File: src/rtl/alu_multicycle.sv
// alu_multicycle: registered ALU with a one-cycle path for simple ops and a
// fixed WIDTH-cycle iterative path for MUL/MULH/DIV/REM.
//
// Handshake semantics: a request is accepted on a rising edge where
// in_valid & in_ready are both 1 (in_ready is 1 only in IDLE); a response
// completes on a rising edge where out_valid & out_ready are both 1
// (out_valid is 1 only in DONE). Request inputs are ignored while in_ready
// is 0, and result/flags hold until the response handshake completes.
module alu_multicycle #(
   parameter int WIDTH = 32
) (
   input  logic             clock,
   input  logic             reset,
   input  logic [3:0]       alu_op,
   input  logic [WIDTH-1:0] operand_a,
   input  logic [WIDTH-1:0] operand_b,
   input  logic             in_valid,
   output logic             in_ready,
   output logic             out_valid,
   input  logic             out_ready,
   output logic [WIDTH-1:0] result,
   output logic             result_zero,
   output logic             result_negative,
   output logic             result_carry,
   output logic             result_overflow,
   output logic [1:0]       state_dbg
);

   localparam int SHW  = $clog2(WIDTH);
   localparam int CNTW = $clog2(WIDTH) + 1;

   localparam logic [3:0] OP_ADD  = 4'd0;
   localparam logic [3:0] OP_SUB  = 4'd1;
   localparam logic [3:0] OP_AND  = 4'd2;
   localparam logic [3:0] OP_OR   = 4'd3;
   localparam logic [3:0] OP_XOR  = 4'd4;
   localparam logic [3:0] OP_SLL  = 4'd5;
   localparam logic [3:0] OP_SRL  = 4'd6;
   localparam logic [3:0] OP_SRA  = 4'd7;
   localparam logic [3:0] OP_SLT  = 4'd8;
   localparam logic [3:0] OP_SLTU = 4'd9;
   localparam logic [3:0] OP_MUL  = 4'd10;
   localparam logic [3:0] OP_MULH = 4'd11;
   localparam logic [3:0] OP_DIV  = 4'd12;
   localparam logic [3:0] OP_REM  = 4'd13;

   typedef enum logic [1:0] {
      IDLE = 2'd0,
      BUSY = 2'd1,
      DONE = 2'd2
   } state_t;

   state_t            state;
   logic [CNTW-1:0]   count;
   logic [3:0]        op_q;
   logic [WIDTH-1:0]  a_q, b_q;
   // MUL: {acc_hi, acc_lo} is the partial product with the multiplier
   // shifting out of acc_lo. DIV/REM: acc_hi is the partial remainder and
   // acc_lo shifts the dividend out while the quotient shifts in.
   logic [WIDTH-1:0]  acc_hi, acc_lo;

   logic [WIDTH:0]    add_sum;
   logic [WIDTH-1:0]  sub_diff;
   logic [SHW-1:0]    shamt;
   logic [WIDTH-1:0]  alu_res;
   logic              alu_carry, alu_ovf;
   logic              is_multi, is_mul_in;
   logic [WIDTH-1:0]  mag_a_in, mag_b_in;

   logic [WIDTH-1:0]   mag_a_q, mag_b_q;
   logic [WIDTH:0]     mul_sum, div_trial, div_diff;
   logic [WIDTH-1:0]   step_hi, step_lo;
   logic [2*WIDTH-1:0] prod, prod_signed;
   logic [WIDTH-1:0]   quo_signed, rem_signed, iter_res;
   logic               is_mul_q;

   assign state_dbg = state;

   // Single-cycle ALU on the live request inputs, plus operand magnitudes for the iterative path
   always_comb begin
      add_sum   = {1'b0, operand_a} + {1'b0, operand_b};
      sub_diff  = operand_a - operand_b;
      shamt     = operand_b[SHW-1:0];
      alu_res   = add_sum[WIDTH-1:0];
      alu_carry = 1'b0;
      alu_ovf   = 1'b0;
      case (alu_op)
         OP_SUB: begin
            alu_res   = sub_diff;
            alu_carry = (operand_a >= operand_b);
            alu_ovf   = (operand_a[WIDTH-1] != operand_b[WIDTH-1]) &&
                        (sub_diff[WIDTH-1] != operand_a[WIDTH-1]);
         end
         OP_AND:  alu_res = operand_a & operand_b;
         OP_OR:   alu_res = operand_a | operand_b;
         OP_XOR:  alu_res = operand_a ^ operand_b;
         OP_SLL:  alu_res = operand_a << shamt;
         OP_SRL:  alu_res = operand_a >> shamt;
         OP_SRA:  alu_res = $signed(operand_a) >>> shamt;
         OP_SLT:  alu_res = {{(WIDTH-1){1'b0}}, $signed(operand_a) < $signed(operand_b)};
         OP_SLTU: alu_res = {{(WIDTH-1){1'b0}}, operand_a < operand_b};
         default: begin
            // ADD, and codes 14/15 which alias ADD
            alu_carry = add_sum[WIDTH];
            alu_ovf   = (operand_a[WIDTH-1] == operand_b[WIDTH-1]) &&
                        (add_sum[WIDTH-1] != operand_a[WIDTH-1]);
         end
      endcase
      is_multi  = (alu_op >= OP_MUL) && (alu_op <= OP_REM);
      is_mul_in = (alu_op == OP_MUL) || (alu_op == OP_MULH);
      mag_a_in  = operand_a[WIDTH-1] ? -operand_a : operand_a;
      mag_b_in  = operand_b[WIDTH-1] ? -operand_b : operand_b;
   end

   // One shift-add / restoring-divide step on unsigned magnitudes, then sign fix-up of the final step
   always_comb begin
      is_mul_q  = (op_q == OP_MUL) || (op_q == OP_MULH);
      mag_a_q   = a_q[WIDTH-1] ? -a_q : a_q;
      mag_b_q   = b_q[WIDTH-1] ? -b_q : b_q;
      mul_sum   = {1'b0, acc_hi} + (acc_lo[0] ? {1'b0, mag_a_q} : {(WIDTH+1){1'b0}});
      div_trial = {acc_hi, acc_lo[WIDTH-1]};
      div_diff  = div_trial - {1'b0, mag_b_q};
      if (is_mul_q) begin
         step_hi = mul_sum[WIDTH:1];
         step_lo = {mul_sum[0], acc_lo[WIDTH-1:1]};
      end else if (!div_diff[WIDTH]) begin
         step_hi = div_diff[WIDTH-1:0];
         step_lo = {acc_lo[WIDTH-2:0], 1'b1};
      end else begin
         step_hi = div_trial[WIDTH-1:0];
         step_lo = {acc_lo[WIDTH-2:0], 1'b0};
      end
      prod        = {step_hi, step_lo};
      prod_signed = (a_q[WIDTH-1] ^ b_q[WIDTH-1]) ? -prod : prod;
      // most-negative / -1 falls out naturally: magnitude quotient 2^(WIDTH-1), remainder 0
      quo_signed  = (a_q[WIDTH-1] ^ b_q[WIDTH-1]) ? -step_lo : step_lo;
      rem_signed  = a_q[WIDTH-1] ? -step_hi : step_hi;
      case (op_q)
         OP_MUL:  iter_res = prod_signed[WIDTH-1:0];
         OP_MULH: iter_res = prod_signed[2*WIDTH-1:WIDTH];
         OP_DIV:  iter_res = (b_q == '0) ? {WIDTH{1'b1}} : quo_signed;
         default: iter_res = (b_q == '0) ? a_q : rem_signed;
      endcase
   end

   // Control FSM, operand capture, iteration registers and registered result/flags
   always_ff @(posedge clock) begin
      if (reset) begin
         state           <= IDLE;
         in_ready        <= 1'b1;
         out_valid       <= 1'b0;
         count           <= '0;
         op_q            <= '0;
         a_q             <= '0;
         b_q             <= '0;
         acc_hi          <= '0;
         acc_lo          <= '0;
         result          <= '0;
         result_zero     <= 1'b0;
         result_negative <= 1'b0;
         result_carry    <= 1'b0;
         result_overflow <= 1'b0;
      end else begin
         case (state)
            IDLE: begin
               if (in_valid && in_ready) begin
                  op_q     <= alu_op;
                  a_q      <= operand_a;
                  b_q      <= operand_b;
                  in_ready <= 1'b0;
                  if (is_multi) begin
                     state  <= BUSY;
                     count  <= CNTW'(WIDTH);
                     acc_hi <= '0;
                     acc_lo <= is_mul_in ? mag_b_in : mag_a_in;
                  end else begin
                     state           <= DONE;
                     out_valid       <= 1'b1;
                     result          <= alu_res;
                     result_zero     <= (alu_res == '0);
                     result_negative <= alu_res[WIDTH-1];
                     result_carry    <= alu_carry;
                     result_overflow <= alu_ovf;
                  end
               end
            end
            BUSY: begin
               acc_hi <= step_hi;
               acc_lo <= step_lo;
               count  <= count - CNTW'(1);
               if (count == CNTW'(1)) begin
                  state           <= DONE;
                  out_valid       <= 1'b1;
                  result          <= iter_res;
                  result_zero     <= (iter_res == '0);
                  result_negative <= iter_res[WIDTH-1];
                  result_carry    <= 1'b0;
                  result_overflow <= 1'b0;
               end
            end
            DONE: begin
               if (out_ready) begin
                  state     <= IDLE;
                  out_valid <= 1'b0;
                  in_ready  <= 1'b1;
               end
            end
            default: begin
               state     <= IDLE;
               out_valid <= 1'b0;
               in_ready  <= 1'b1;
            end
         endcase
      end
   end

endmodule

File: config.mk
export PLATFORM = asap7
export DESIGN_NAME = alu_multicycle
export DESIGN_NICKNAME = d
export VERILOG_FILES = /design/src/rtl/alu_multicycle.sv
export SDC_FILE = /design/constraint.sdc
export NUM_CORES = 2
export LEC_CHECK = 0
export ABC_AREA = 1
export BUFFER_PORTS_ARGS = -buffer_cell BUFx2_ASAP7_75t_R
export CAP_MARGIN = 20
export CORE_ASPECT_RATIO = 0.75
export CORE_MARGIN = 1
export CORE_UTILIZATION = 25
export CORNER = TC
export CTS_BUF_LIST = BUFx16f_ASAP7_75t_R
export CTS_CLUSTER_DIAMETER = 8
export DETAILED_ROUTE_END_ITERATION = 10
export PLACE_DENSITY = 0.48
export REMOVE_ABC_BUFFERS = 1
export SETUP_SLACK_MARGIN = 50.0
export SLEW_MARGIN = 10
export SYNTH_ARGS = -nofsm -noshare
export SYNTH_HDL_FRONTEND = slang
export SYNTH_SLANG_ARGS = --single-unit
export TNS_END_PERCENT = 30
File: constraint.sdc
# times in ps, capacitances in fF
create_clock -name clock -period 1410 [get_ports clock]
set_input_delay 70.5 -clock clock [delete_from_list [all_inputs] [get_ports clock]]
set_output_delay 70.5 -clock clock [all_outputs]
set_load 10 [all_outputs]
File: asap7_excerpts/config.mk
# Excerpt of asap7/config.mk
# A value set with ?= is a default, which the design's own settings replace.
export DONT_USE_CELLS          = *x1p*_ASAP7* *xp*_ASAP7*
export DONT_USE_CELLS          += SDF* ICG*
export IO_PLACER_H             ?= M4
export IO_PLACER_V             ?= M5
export PLACE_DENSITY ?= 0.60
export MIN_ROUTING_LAYER       ?= M2
export MIN_CLK_ROUTING_LAYER   ?= M4
export MAX_ROUTING_LAYER       ?= M7
File: asap7_excerpts/tech.lef
# Excerpt of asap7/lef/asap7_tech_1x_201209.lef
LAYER M2
  TYPE ROUTING ;
  DIRECTION HORIZONTAL ;
  WIDTH 0.018 ;
  PITCH 0.045 0.036 ;
END M2
LAYER M3
  TYPE ROUTING ;
  DIRECTION VERTICAL ;
  PITCH 0.036 ;
  WIDTH 0.018 ;
END M3
LAYER M4
  TYPE ROUTING ;
  DIRECTION HORIZONTAL ;
  PITCH 0.048 ;
  WIDTH 0.024 ;
END M4
LAYER M5
  TYPE ROUTING ;
  DIRECTION VERTICAL ;
  PITCH 0.048 ;
  WIDTH 0.024 ;
END M5
LAYER M6
  TYPE ROUTING ;
  DIRECTION HORIZONTAL ;
  PITCH 0.064 ;
  WIDTH 0.032 ;
END M6
LAYER M7
  TYPE ROUTING ;
  DIRECTION VERTICAL ;
  PITCH 0.064 ;
  WIDTH 0.032 ;
  TYPE ROUTING ;
  DIRECTION VERTICAL ;
END M7
# Excerpt of asap7/lef/asap7sc7p5t_28_R_1x_220121a.lef
SITE asap7sc7p5t
  CLASS CORE ;
  SIZE 0.054 BY 0.270 ;
END asap7sc7p5t
File: asap7_excerpts/setRC.tcl
# Excerpt of asap7/setRC.tcl
# kohm/um and fF/um, for estimates until the routed wires are extracted.
set_layer_rc -layer M2 -resistance 4.62311E-02 -capacitance 1.84542E-01
set_layer_rc -layer M3 -resistance 3.63251E-02 -capacitance 1.53955E-01
set_layer_rc -layer M4 -resistance 2.03083E-02 -capacitance 1.89434E-01
set_layer_rc -layer M5 -resistance 1.93005E-02 -capacitance 1.71593E-01
set_layer_rc -layer M6 -resistance 1.18619E-02 -capacitance 1.76146E-01
set_layer_rc -layer M7 -resistance 1.25311E-02 -capacitance 1.47030E-01
set_wire_rc -signal -resistance 3.23151E-02 -capacitance 1.73323E-01
set_wire_rc -clock -resistance 5.13971E-02 -capacitance 1.44549E-01
File: asap7_excerpts/cells.lib
/* Excerpt of the cell library that the flow read, with its values unchanged. It holds, for a
   selection of cell families, the type with the most total area after synthesis. Some cells of the
   worst setup path after synthesis are included. Some of that path's arcs have their delay table,
   in full. Units and nominal conditions, the same in each file, are given once. Other cells,
   attributes and tables are omitted. */
/* asap7/lib/NLDM/asap7sc7p5t_AO_RVT_TT_nldm_211120.lib.gz */
library (asap7sc7p5t_AO_RVT_TT_nldm_211120) {
  delay_model : table_lookup;
  capacitive_load_unit (1,ff);
  leakage_power_unit : "1pW";
  time_unit : "1ps";
  voltage_unit : "1V";
  input_threshold_pct_fall : 50;
  input_threshold_pct_rise : 50;
  nom_temperature : 25;
  nom_voltage : 0.7;
  output_threshold_pct_fall : 50;
  output_threshold_pct_rise : 50;
  slew_lower_threshold_pct_fall : 10;
  slew_lower_threshold_pct_rise : 10;
  slew_upper_threshold_pct_fall : 90;
  slew_upper_threshold_pct_rise : 90;
  operating_conditions (PVT_0P7V_25C) {
    process : 1;
    temperature : 25;
    voltage : 0.7;
  }
  lu_table_template (delay_template_7x7_x1) {
    variable_1 : input_net_transition;
    variable_2 : total_output_net_capacitance;
  }
  cell (AO21x1_ASAP7_75t_R) {
    area : 0.08748;
    leakage_power () {
      value : 121.333;
    }
    pin (Y) {
      direction : output;
      function : "(A1 * A2) + (B)";
      timing () {
        related_pin : "A1";
        timing_sense : positive_unate;
        timing_type : combinational;
        cell_rise (delay_template_7x7_x1) {
          index_1 ("5, 10, 20, 40, 80, 160, 320");
          index_2 ("0.72, 1.44, 2.88, 5.76, 11.52, 23.04, 46.08");
          values ( \
            "16.8285, 20.1315, 26.1334, 37.6339, 60.389, 105.778, 196.485", \
            "17.9467, 21.2481, 27.2445, 38.7606, 61.5235, 106.916, 197.625", \
            "20.0007, 23.3056, 29.3142, 40.8346, 63.5969, 109.003, 199.711", \
            "23.2077, 26.5691, 32.6803, 44.2963, 67.0603, 112.454, 203.159", \
            "27.6701, 31.1322, 37.3384, 48.9916, 71.9463, 117.421, 208.067", \
            "33.8529, 37.4959, 43.7867, 55.4541, 78.312, 123.786, 214.718", \
            "41.1991, 45.2158, 51.8244, 63.7068, 86.6787, 131.555, 222.424" \
          );
        }
      }
    }
    pin (A1) {
      direction : input;
      capacitance : 0.556025;
    }
    pin (A2) {
      direction : input;
      capacitance : 0.57002;
    }
    pin (B) {
      direction : input;
      capacitance : 0.570737;
    }
  }
}
/* asap7/lib/NLDM/asap7sc7p5t_OA_RVT_TT_nldm_211120.lib.gz */
library (asap7sc7p5t_OA_RVT_TT_nldm_211120) {
  lu_table_template (delay_template_7x7_x1) {
    variable_1 : input_net_transition;
    variable_2 : total_output_net_capacitance;
  }
  cell (OA21x2_ASAP7_75t_R) {
    area : 0.10206;
    pin (Y) {
      direction : output;
      function : "(A1 * B) + (A2 * B)";
      timing () {
        related_pin : "A1";
        timing_sense : positive_unate;
        timing_type : combinational;
        cell_rise (delay_template_7x7_x1) {
          index_1 ("5, 10, 20, 40, 80, 160, 320");
          index_2 ("1.44, 2.88, 5.76, 11.52, 23.04, 46.08, 92.16");
          values ( \
            "21.0349, 24.7127, 31.0961, 42.888, 65.8592, 111.526, 202.702", \
            "22.5516, 26.2269, 32.6024, 44.4034, 67.3865, 113.053, 204.213", \
            "25.8528, 29.4723, 35.859, 47.6353, 70.6087, 116.278, 207.46", \
            "31.4207, 35.1185, 41.488, 53.3278, 76.3307, 122.024, 213.208", \
            "39.0918, 42.889, 49.3248, 61.2205, 84.3366, 130.022, 221.215", \
            "49.5126, 53.5061, 60.0619, 71.9549, 95.0135, 140.977, 232.102", \
            "62.9081, 67.4055, 74.4146, 86.3333, 109.276, 155.125, 246.276" \
          );
        }
      }
    }
    pin (A1) {
      direction : input;
      capacitance : 0.554684;
    }
    pin (A2) {
      direction : input;
      capacitance : 0.584891;
    }
    pin (B) {
      direction : input;
      capacitance : 0.572654;
    }
  }
  cell (OAI21x1_ASAP7_75t_R) {
    area : 0.11664;
    leakage_power () {
      value : 140.085;
    }
    pin (Y) {
      direction : output;
      function : "(!A1 * !A2) + (!B)";
    }
    pin (A1) {
      direction : input;
      capacitance : 1.1124;
    }
    pin (A2) {
      direction : input;
      capacitance : 0.952497;
    }
    pin (B) {
      direction : input;
      capacitance : 1.25069;
    }
  }
}
/* asap7/lib/NLDM/asap7sc7p5t_SEQ_RVT_TT_nldm_220123.lib */
library (asap7sc7p5t_SEQ_RVT_TT_nldm_220123) {
  cell (DFFHQNx1_ASAP7_75t_R) {
    area : 0.2916;
    leakage_power () {
      value : 229.737;
    }
    pin (QN) {
      direction : output;
      function : "IQN";
    }
    pin (CLK) {
      direction : input;
      capacitance : 0.474736;
    }
    pin (D) {
      direction : input;
      capacitance : 0.558822;
    }
    ff (IQN,IQNN) {
      clocked_on : "CLK";
      next_state : "!D";
    }
  }
}
/* asap7/lib/NLDM/asap7sc7p5t_SIMPLE_RVT_TT_nldm_211120.lib.gz */
library (asap7sc7p5t_SIMPLE_RVT_TT_nldm_211120) {
  lu_table_template (delay_template_7x7_x1) {
    variable_1 : input_net_transition;
    variable_2 : total_output_net_capacitance;
  }
  cell (NAND2x1_ASAP7_75t_R) {
    area : 0.08748;
    leakage_power () {
      value : 91.2355;
    }
    pin (Y) {
      direction : output;
      function : "(!A) + (!B)";
      timing () {
        related_pin : "B";
        timing_sense : negative_unate;
        timing_type : combinational;
        cell_rise (delay_template_7x7_x1) {
          index_1 ("5, 10, 20, 40, 80, 160, 320");
          index_2 ("0.72, 1.44, 2.88, 5.76, 11.52, 23.04, 46.08");
          values ( \
            "8.419, 11.4826, 17.3441, 28.825, 51.5979, 97.0323, 187.847", \
            "10.162, 13.1686, 19.0423, 30.5922, 53.3917, 98.8044, 189.635", \
            "13.3084, 16.7799, 22.6515, 34.1504, 57.0868, 102.469, 193.251", \
            "17.7759, 22.5123, 29.8862, 41.8162, 64.6018, 110.272, 200.694", \
            "24.1527, 30.6965, 40.686, 55.8825, 79.3889, 124.63, 215.237", \
            "33.4962, 42.2914, 56.0224, 77.1194, 108.249, 155.287, 246.146", \
            "47.5216, 58.9688, 78.0247, 106.629, 149.89, 212.137, 307.112" \
          );
        }
      }
    }
    pin (A) {
      direction : input;
      capacitance : 0.990183;
    }
    pin (B) {
      direction : input;
      capacitance : 0.990331;
    }
  }
  cell (NOR2x1_ASAP7_75t_R) {
    area : 0.08748;
    leakage_power () {
      value : 82.0628;
    }
    pin (Y) {
      direction : output;
      function : "(!A * !B)";
    }
    pin (A) {
      direction : input;
      capacitance : 1.00136;
    }
    pin (B) {
      direction : input;
      capacitance : 1.01718;
    }
  }
}
Word level (Yosys, flattened, before mapping). Index checks and enable logic that the tools add are counted.

$add $sub $neg: 12. $mul: 0. Div/mod/pow operators: 0. $lt $le $gt $ge: 5. Eq/ne operators: 26. Shifts and indexed selects: 3. Muxes and demuxes: 60. Bitwise gates (word level): 5. Reductions and logical operators: 18.

Operators with widths (count): $mux 32 (20); $pmux 32 s9 (1); $neg 32->32 (6); $pmux 32 s2 (3); $logic_not 32->1 (3); $pmux 32 s3 (1); $add 32x32->33 (2); $lt 32x32->1 (2); $mux 64 (1); $neg 64->64 (1); $sub 33x32->33 (1); $and 32x32->32 (1); $ge 32x32->1 (1); $or 32x32->32 (1); $shl 32x5->32 (1); $shr 32x5->32 (1); $sshr 32x5->32 (1); $sub 32x32->32 (1); $xor 32x32->32 (1); $eq 4x4->1 const B (7); $mux 1 (18); $eq 4x3->1 const B (4); $mux 6 (2); $pmux 1 s2 (6); 25 further kinds (43).

Flip-flop bits (word level): 178. Latch bits: 0. RAM bits: 0. Bits in read-only memories: 0. Input port bits: 72. Output and inout bits: 40. Memories kept: 0.

Depth between registers and ports, before layout.
Depth in word-level cells: 12. Depth in mapped cells: 40. Gate-level depth less buffers: 37.

Least setup slack after synthesis. No wires, ideal clock.

Path type: register -> register. Start: reg b_q[31]. End: reg result_zero. Setup time: 6.7 ps. Data arrival time: 875.1 ps. Path slack: 528.2 ps. Stages on the path, launching flop included: 37. Buffers on the path: 4. Period minus slack after synthesis: 881.8 ps. Cells stage by stage: DFFHQNx1 BUFx4f INVx1 BUFx3 BUFx4f OA21x2 INVx1 FAx1 NOR2x1 INVx1 OAI21x1 OAI21x1 NAND2x1 OAI21x1 AOI21x1 OAI21x1 AOI21x1 NOR3x1 OAI21x1 NAND2x2 BUFx6f NOR2x1 INVx1 AOI21x1 NAND2x1 NOR2x1 NAND2x1 NOR2x1 NAND2x1 AO21x1 XNOR2x2 AOI21x1 NOR2x1 NAND3x1 NOR2x1 NAND2x1 AOI21x1.

Cells in the longest elaborated chain, start to end: 12. Elaborated cells on any way between the ends: 21. Those cells by class: add/sub (5); mux (13); bitwise (1); reduce/logical (2).

Ends and longest elaborated chain: start, declared (RTL line 56) `logic [WIDTH-1:0] a_q, b_q;`; start signal, assigned (RTL line 169) `b_q <= operand_b;`; $neg 32->32 (RTL line 119) `mag_b_q = b_q[WIDTH-1] ? -b_q : b_q;`; $mux 32 (RTL line 119); $sub 33x32->33 (RTL line 122) `div_diff = div_trial - {1'b0, mag_b_q};`; $mux 32 / $mux 1 (equally long branches) (RTL line 126) `end else if (!div_diff[WIDTH]) begin`; $mux 32 (RTL line 123) `if (is_mul_q) begin`; $neg 32->32, on equally long branches (RTL line 137, 136); $mux 32, on equally long branches (RTL line 137, 136); $mux 32, on equally long branches (RTL line 142, 141); $pmux 32 s3 (*) (RTL line 138) `case (op_q)`; $logic_not 32->1 (*) (RTL line 195) `result_zero <= (iter_res == '0);`; $mux 1 (*) (RTL line 191) `if (count == CNTW'(1)) begin`; $pmux 1 s2 (*) (RTL line 164) `case (state)`; end signal, assigned (RTL line 180) `result_zero <= (alu_res == '0);`; end signal, assigned (RTL line 195); end, declared (RTL line 22) `output logic result_zero,`.

Every way passes the cells marked *; elsewhere a longest branch is shown, timed or not. The select of a mux whose other input is x is not followed. A chain may end at the register's enable or synchronous reset.

Worst setup path after layout. Same ends and word-level chain as after synthesis.

The excerpt's cells in the synthesized netlist.
Instances and area: DFFHQNx1 (count 177, total area 51.613 sq um); NAND2x1 (count 580, total area 50.738 sq um); NOR2x1 (count 570, total area 49.864 sq um); AO21x1 (count 532, total area 46.539 sq um); OAI21x1 (count 354, total area 41.291 sq um); OA21x2 (count 178, total area 18.167 sq um); other types (39) (count 2544, total area 239.389 sq um); total (count 4935, total area 497.601 sq um).

Cell delays on the worst setup path before layout. No wires, ideal clock.

Path type: register -> register. Launch clock arrival: 0.0 ps.

Arcs: DFFHQNx1 (timing arc CLK->QN, edge in and out rise->fall, input transition 0.0 ps, load 1.00 fF, arc delay 45.7 ps, output arrival 45.7 ps); BUFx4f (timing arc A->Y, edge in and out fall->fall, input transition 21.2 ps, load 9.72 fF, arc delay 29.9 ps, output arrival 75.6 ps); INVx1 (timing arc A->Y, edge in and out fall->rise, input transition 20.9 ps, load 6.16 fF, arc delay 34.4 ps, output arrival 110.0 ps); BUFx3 (timing arc A->Y, edge in and out rise->rise, input transition 56.6 ps, load 11.83 fF, arc delay 43.6 ps, output arrival 153.7 ps); BUFx4f (timing arc A->Y, edge in and out rise->rise, input transition 39.2 ps, load 11.06 fF, arc delay 35.3 ps, output arrival 189.0 ps); OA21x2 (timing arc A1->Y, edge in and out rise->rise, input transition 28.6 ps, load 0.62 fF, arc delay 26.2 ps, output arrival 215.2 ps); INVx1 (timing arc A->Y, edge in and out rise->fall, input transition 9.1 ps, load 2.00 fF, arc delay 11.7 ps, output arrival 226.8 ps); FAx1 (timing arc B->CON, edge in and out fall->rise, input transition 15.6 ps, load 3.58 fF, arc delay 46.5 ps, output arrival 273.4 ps); NOR2x1 (timing arc A->Y, edge in and out rise->fall, input transition 82.4 ps, load 1.75 fF, arc delay 31.6 ps, output arrival 304.9 ps); INVx1 (timing arc A->Y, edge in and out fall->rise, input transition 32.9 ps, load 1.25 fF, arc delay 17.6 ps, output arrival 322.5 ps); OAI21x1 (timing arc B->Y, edge in and out rise->fall, input transition 19.9 ps, load 1.10 fF, arc delay 13.8 ps, output arrival 336.3 ps); OAI21x1 (timing arc A1->Y, edge in and out fall->rise, input transition 15.0 ps, load 1.83 fF, arc delay 17.9 ps, output arrival 354.2 ps); [... 13 more ...]; NOR2x1 (timing arc B->Y, edge in and out rise->fall, input transition 27.0 ps, load 1.94 fF, arc delay 18.5 ps, output arrival 673.3 ps); NAND2x1 (timing arc A->Y, edge in and out fall->rise, input transition 22.6 ps, load 2.03 fF, arc delay 22.1 ps, output arrival 695.3 ps); NOR2x1 (timing arc B->Y, edge in and out rise->fall, input transition 26.8 ps, load 1.94 fF, arc delay 18.4 ps, output arrival 713.7 ps); NAND2x1 (timing arc B->Y, edge in and out fall->rise, input transition 20.2 ps, load 1.52 fF, arc delay 17.2 ps, output arrival 730.9 ps); AO21x1 (timing arc A1->Y, edge in and out rise->rise, input transition 23.3 ps, load 0.94 fF, arc delay 21.5 ps, output arrival 752.4 ps); XNOR2x2 (timing arc B->Y, edge in and out rise->fall, input transition 13.8 ps, load 0.96 fF, arc delay 35.4 ps, output arrival 787.9 ps); AOI21x1 (timing arc A2->Y, edge in and out fall->rise, input transition 10.6 ps, load 1.02 fF, arc delay 13.0 ps, output arrival 800.8 ps); NOR2x1 (timing arc B->Y, edge in and out rise->fall, input transition 17.2 ps, load 2.22 fF, arc delay 16.6 ps, output arrival 817.5 ps); NAND3x1 (timing arc B->Y, edge in and out fall->rise, input transition 22.3 ps, load 1.02 fF, arc delay 19.6 ps, output arrival 837.0 ps); NOR2x1 (timing arc B->Y, edge in and out rise->fall, input transition 23.4 ps, load 0.95 fF, arc delay 13.4 ps, output arrival 850.4 ps); NAND2x1 (timing arc A->Y, edge in and out fall->rise, input transition 15.1 ps, load 0.96 fF, arc delay 15.0 ps, output arrival 865.4 ps); AOI21x1 (timing arc A2->Y, edge in and out rise->fall, input transition 16.6 ps, load 0.56 fF, arc delay 9.7 ps, output arrival 875.1 ps).

Data arrival time: 875.1 ps. Required time: 1403.3 ps. Path slack: 528.2 ps.

==> Flow_metrics.wiki <==
{| class="wikitable"
! Metric !! Value
|-
| Status || complete, no violations
|-
| Routed wire length || 18800 um
|-
| CTS sink cnt || 177
|-
| Later-pin clock latency in the skew report || 76 ps
|-
| Routed vias || 45200
|-
| Static power due to leakage || 0.457 uW
|-
| Sequential area share after synthesis || 10.4%
|-
| Reg clk slew, reported paths || 18 ps
|-
| CTS hold repair buffers || 0
|-
| Tightest Pin Transition || 262 ps
|-
| Count of nets after finishing || 4895
|-
| Congestion Overflow GR || 0
|-
| Post-Place Cells || 5226
|-
| Gr usage total || 9.90%
|-
| Post-route setup slack || 349 ps
|-
| Post-route core utilization || 25.8%
|-
| Area share of the largest cell type after synthesis || 10.4%
|-
| Die footprint || 0.00217 sq mm
|-
| Number of distinct library cells after synthesis || 45
|-
| Syn Inst Count || 4935
|-
| Most area-hungry cell type in the Yosys netlist || DFFHQNx1
|-
| Worst slack at placement || 384 ps
|-
| Finished Layout Cells || 5258
|-
| Flop and latch count out of synthesis || 177
|-
| Detailed-route vias per instance || 8.59
|-
| Dpl cell area || 500 sq um
|-
| Total power divided by cell area || 1910 mW/mm^2
|-
| Max frequency || 942 MHz
|-
| Number of violations reported at the end of detailed-routing iteration 0 || 833
|-
| Global-route wire length before repair || 25400 um
|-
| Number of core rows || 142
|-
| Shortest period the worst path allows || 1061 ps
|-
| Required time at the endpoint of the critical path || 1468 ps
|-
| Maximum VDD drop || 0.00124 V
|-
| Critical path start-end classification || reg2reg
|-
| Clock skew after layout || 17.2 ps
|-
| Synth-to-Final Area Change || 2.21%
|-
| Flip-flop cell with the highest count after synthesis || DFFHQNx1
|-
| Post-detailed-route count of antenna-violating nets || 0
|-
| Floorplan die width || 53.5 um
|-
| Root Buffer || BUFx16f
|-
| Total negative slack || 0 ps
|-
| Mean post-synth cell area || 0.101 sq um
|-
| Ranking of synthesized cells by instance count || INVx1, NAND2x1, NOR2x1
|-
| Dominant delay contributor by cell family on the critical path || simple AND/OR/NAND/NOR gates
|-
| Cell area after synthesis || 498 sq um
|-
| Detailed Place HPWL || 15600 um
|-
| Count of yosys warnings during synthesis || 1
|-
| Register-to-register path setup slack || 349 ps
|-
| Slowest Stage Delay on Critical Path || 106 ps
|-
| Max_cap viols || 0
|-
| Top-Level Pins || 112
|-
| Worst Setup End Kind || register
|-
| Diodes inserted || 0
|-
| Die height || 40.6 um
|-
| Clock tree from TritonCTS || built
|-
| Worst min path class || in2reg
|-
| Level count of the clock H-tree || 4
|-
| Maximum number of pins on one net before global-route repair || 73
|-
| Cell at the slowest stage of the critical path || NAND2x2
|-
| Setup repair after global routing missed its margin || no
|-
| Most repeated cell in the gate-level netlist after synthesis || INVx1
|-
| Cell types with the largest area share after synthesis || DFFHQNx1, NAND2x1, NOR2x1, AO21x1, OAI21x1
|-
| Count of pins over their slew limit || 0
|-
| Weighted congestion at the end of routability-driven global placement || 0.651
|-
| Number of I/O port buffers || 111
|-
| Number of setup violations in the final report || 0
|-
| Buffer and inverter count on the worst path || 3
|-
| Remaining routing DRC violations || 0
|-
| Number of hold violations in the final report || 0
|-
| First-pass detailed-route iteration total || 4
|-
| Post-synthesis async set-or-reset flop share || 0%
|-
| Post-CTS setup-driven buffer insertion count || 0
|-
| Effective utilization at floorplan || 25.2%
|-
| Proportion of layout cells with a drive suffix above 1 || 22.6%
|-
| CP Data Arrival Time || 1119 ps
|-
| Portion of the clock cycle consumed by the worst path in the final layout || 75.3%
|-
| Cells resized by post-CTS repair || 0
|-
| Worst rel slew slack || 18.3%
|-
| CP max FO || 33
|-
| Detailed-route wire length per cell || 3.57 um
|-
| Number of CTS-inserted buffers || 17
|-
| Post-Layout Inst Area || 509 sq um
|-
| Clock Path Buffers || 2
|-
| Vias in the first global route || 36200
|-
| Core region area || 0.00197 sq mm
|-
| Startpoint types || register
|}
## logic make-up after synthesis
family,after synthesis,share of synthesized area [%]
compound gates,1664,36.3
buf+inv,931,10.1
xor+xnor,158,5.10
flops,177,10.4
simple gates,1994,37.8
fa+ha+maj,11,0.378
## report_power, final
group	leakage, uW	internal, uW	switching [uW]
Sequential	0.0395	175	28.8
Clock	0.0114	94.7	80.3
Combinational	0.406	224	370
Total	0.457	494	479
## through the flow
step                      hold WS, ps  total power (uW)
after CTS                        14.6               966
after detailed placement         66.1               793
final                            28.4               973
after global placement           67.2               792
after global routing             24.3              1000
after floorplan                  61.7               693
## final cells by class
class | instances | area [sq um]
multi-input cells | 3827 | 396
flip-flops and latches | 177 | 51.6
inverters | 639 | 28.2
clock inverters | 14 | 2.89
clock buffers | 18 | 5.77
well taps | 428 | 12.5
fillers | 9286 | 1460
repair buffers | 155 | 12.1
## cell usage in the layout (no fill, tap or decap), types with 9 or more instances in the layout
cell type,Yosys,routed
BUFx3,13,42
OA211x2,84,84
AOI22x1,9,9
AOI221x1,9,9
OAI22x1,18,18
INVx2,5,15
NAND2x1,580,580
AO32x1,32,32
AND3x1,142,142
OR3x1,78,78
AND4x1,15,15
NAND3x1,78,78
NAND2x2,27,27
DFFHQNx1,177,176
AO21x1,532,532
BUFx2,261,111
INVx1,634,624
NOR2x1,570,570
AO22x1,38,38
NOR3x1,37,37
XOR2x2,127,127
AO221x1,56,56
BUFx16f,0,18
OAI21x1,354,354
OR2x2,13,13
OR5x1,11,11
AOI21x1,342,342
NOR2x2,26,26
OA21x2,178,178
OR4x1,15,15
XNOR2x2,28,28
AND2x2,390,390
## metal layers
metal	track usage, %	routed length [um]
M7	0.0228	4
M6	0.0284	10
M5	0.734	203
M4	4.60	2660
M3	16.3	7510
M2	27.1	8370
## path summary, 6_finish.rpt
| check | startpoint | endpoint | cells after the start |
|---|---|---|---|
| max | b_q[31] | result_zero | 31 |
| min | reset | result_carry | 2 |
| max reg2reg | b_q[31] | result_zero | 31 |
| min reg2reg | acc_lo[27] | acc_lo[27] | 1 |
## registers in the layout (all words and copies together), names as in the netlist
signal	cells
a_q	32
acc_hi	32
acc_lo	32
b_q	32
count	6
in_ready	1
op_q	4
out_valid	1
result	32
result_carry	1
result_overflow	1
result_zero	1
state_dbg	2
No activity file was read; power rests on OpenSTA's default activity.
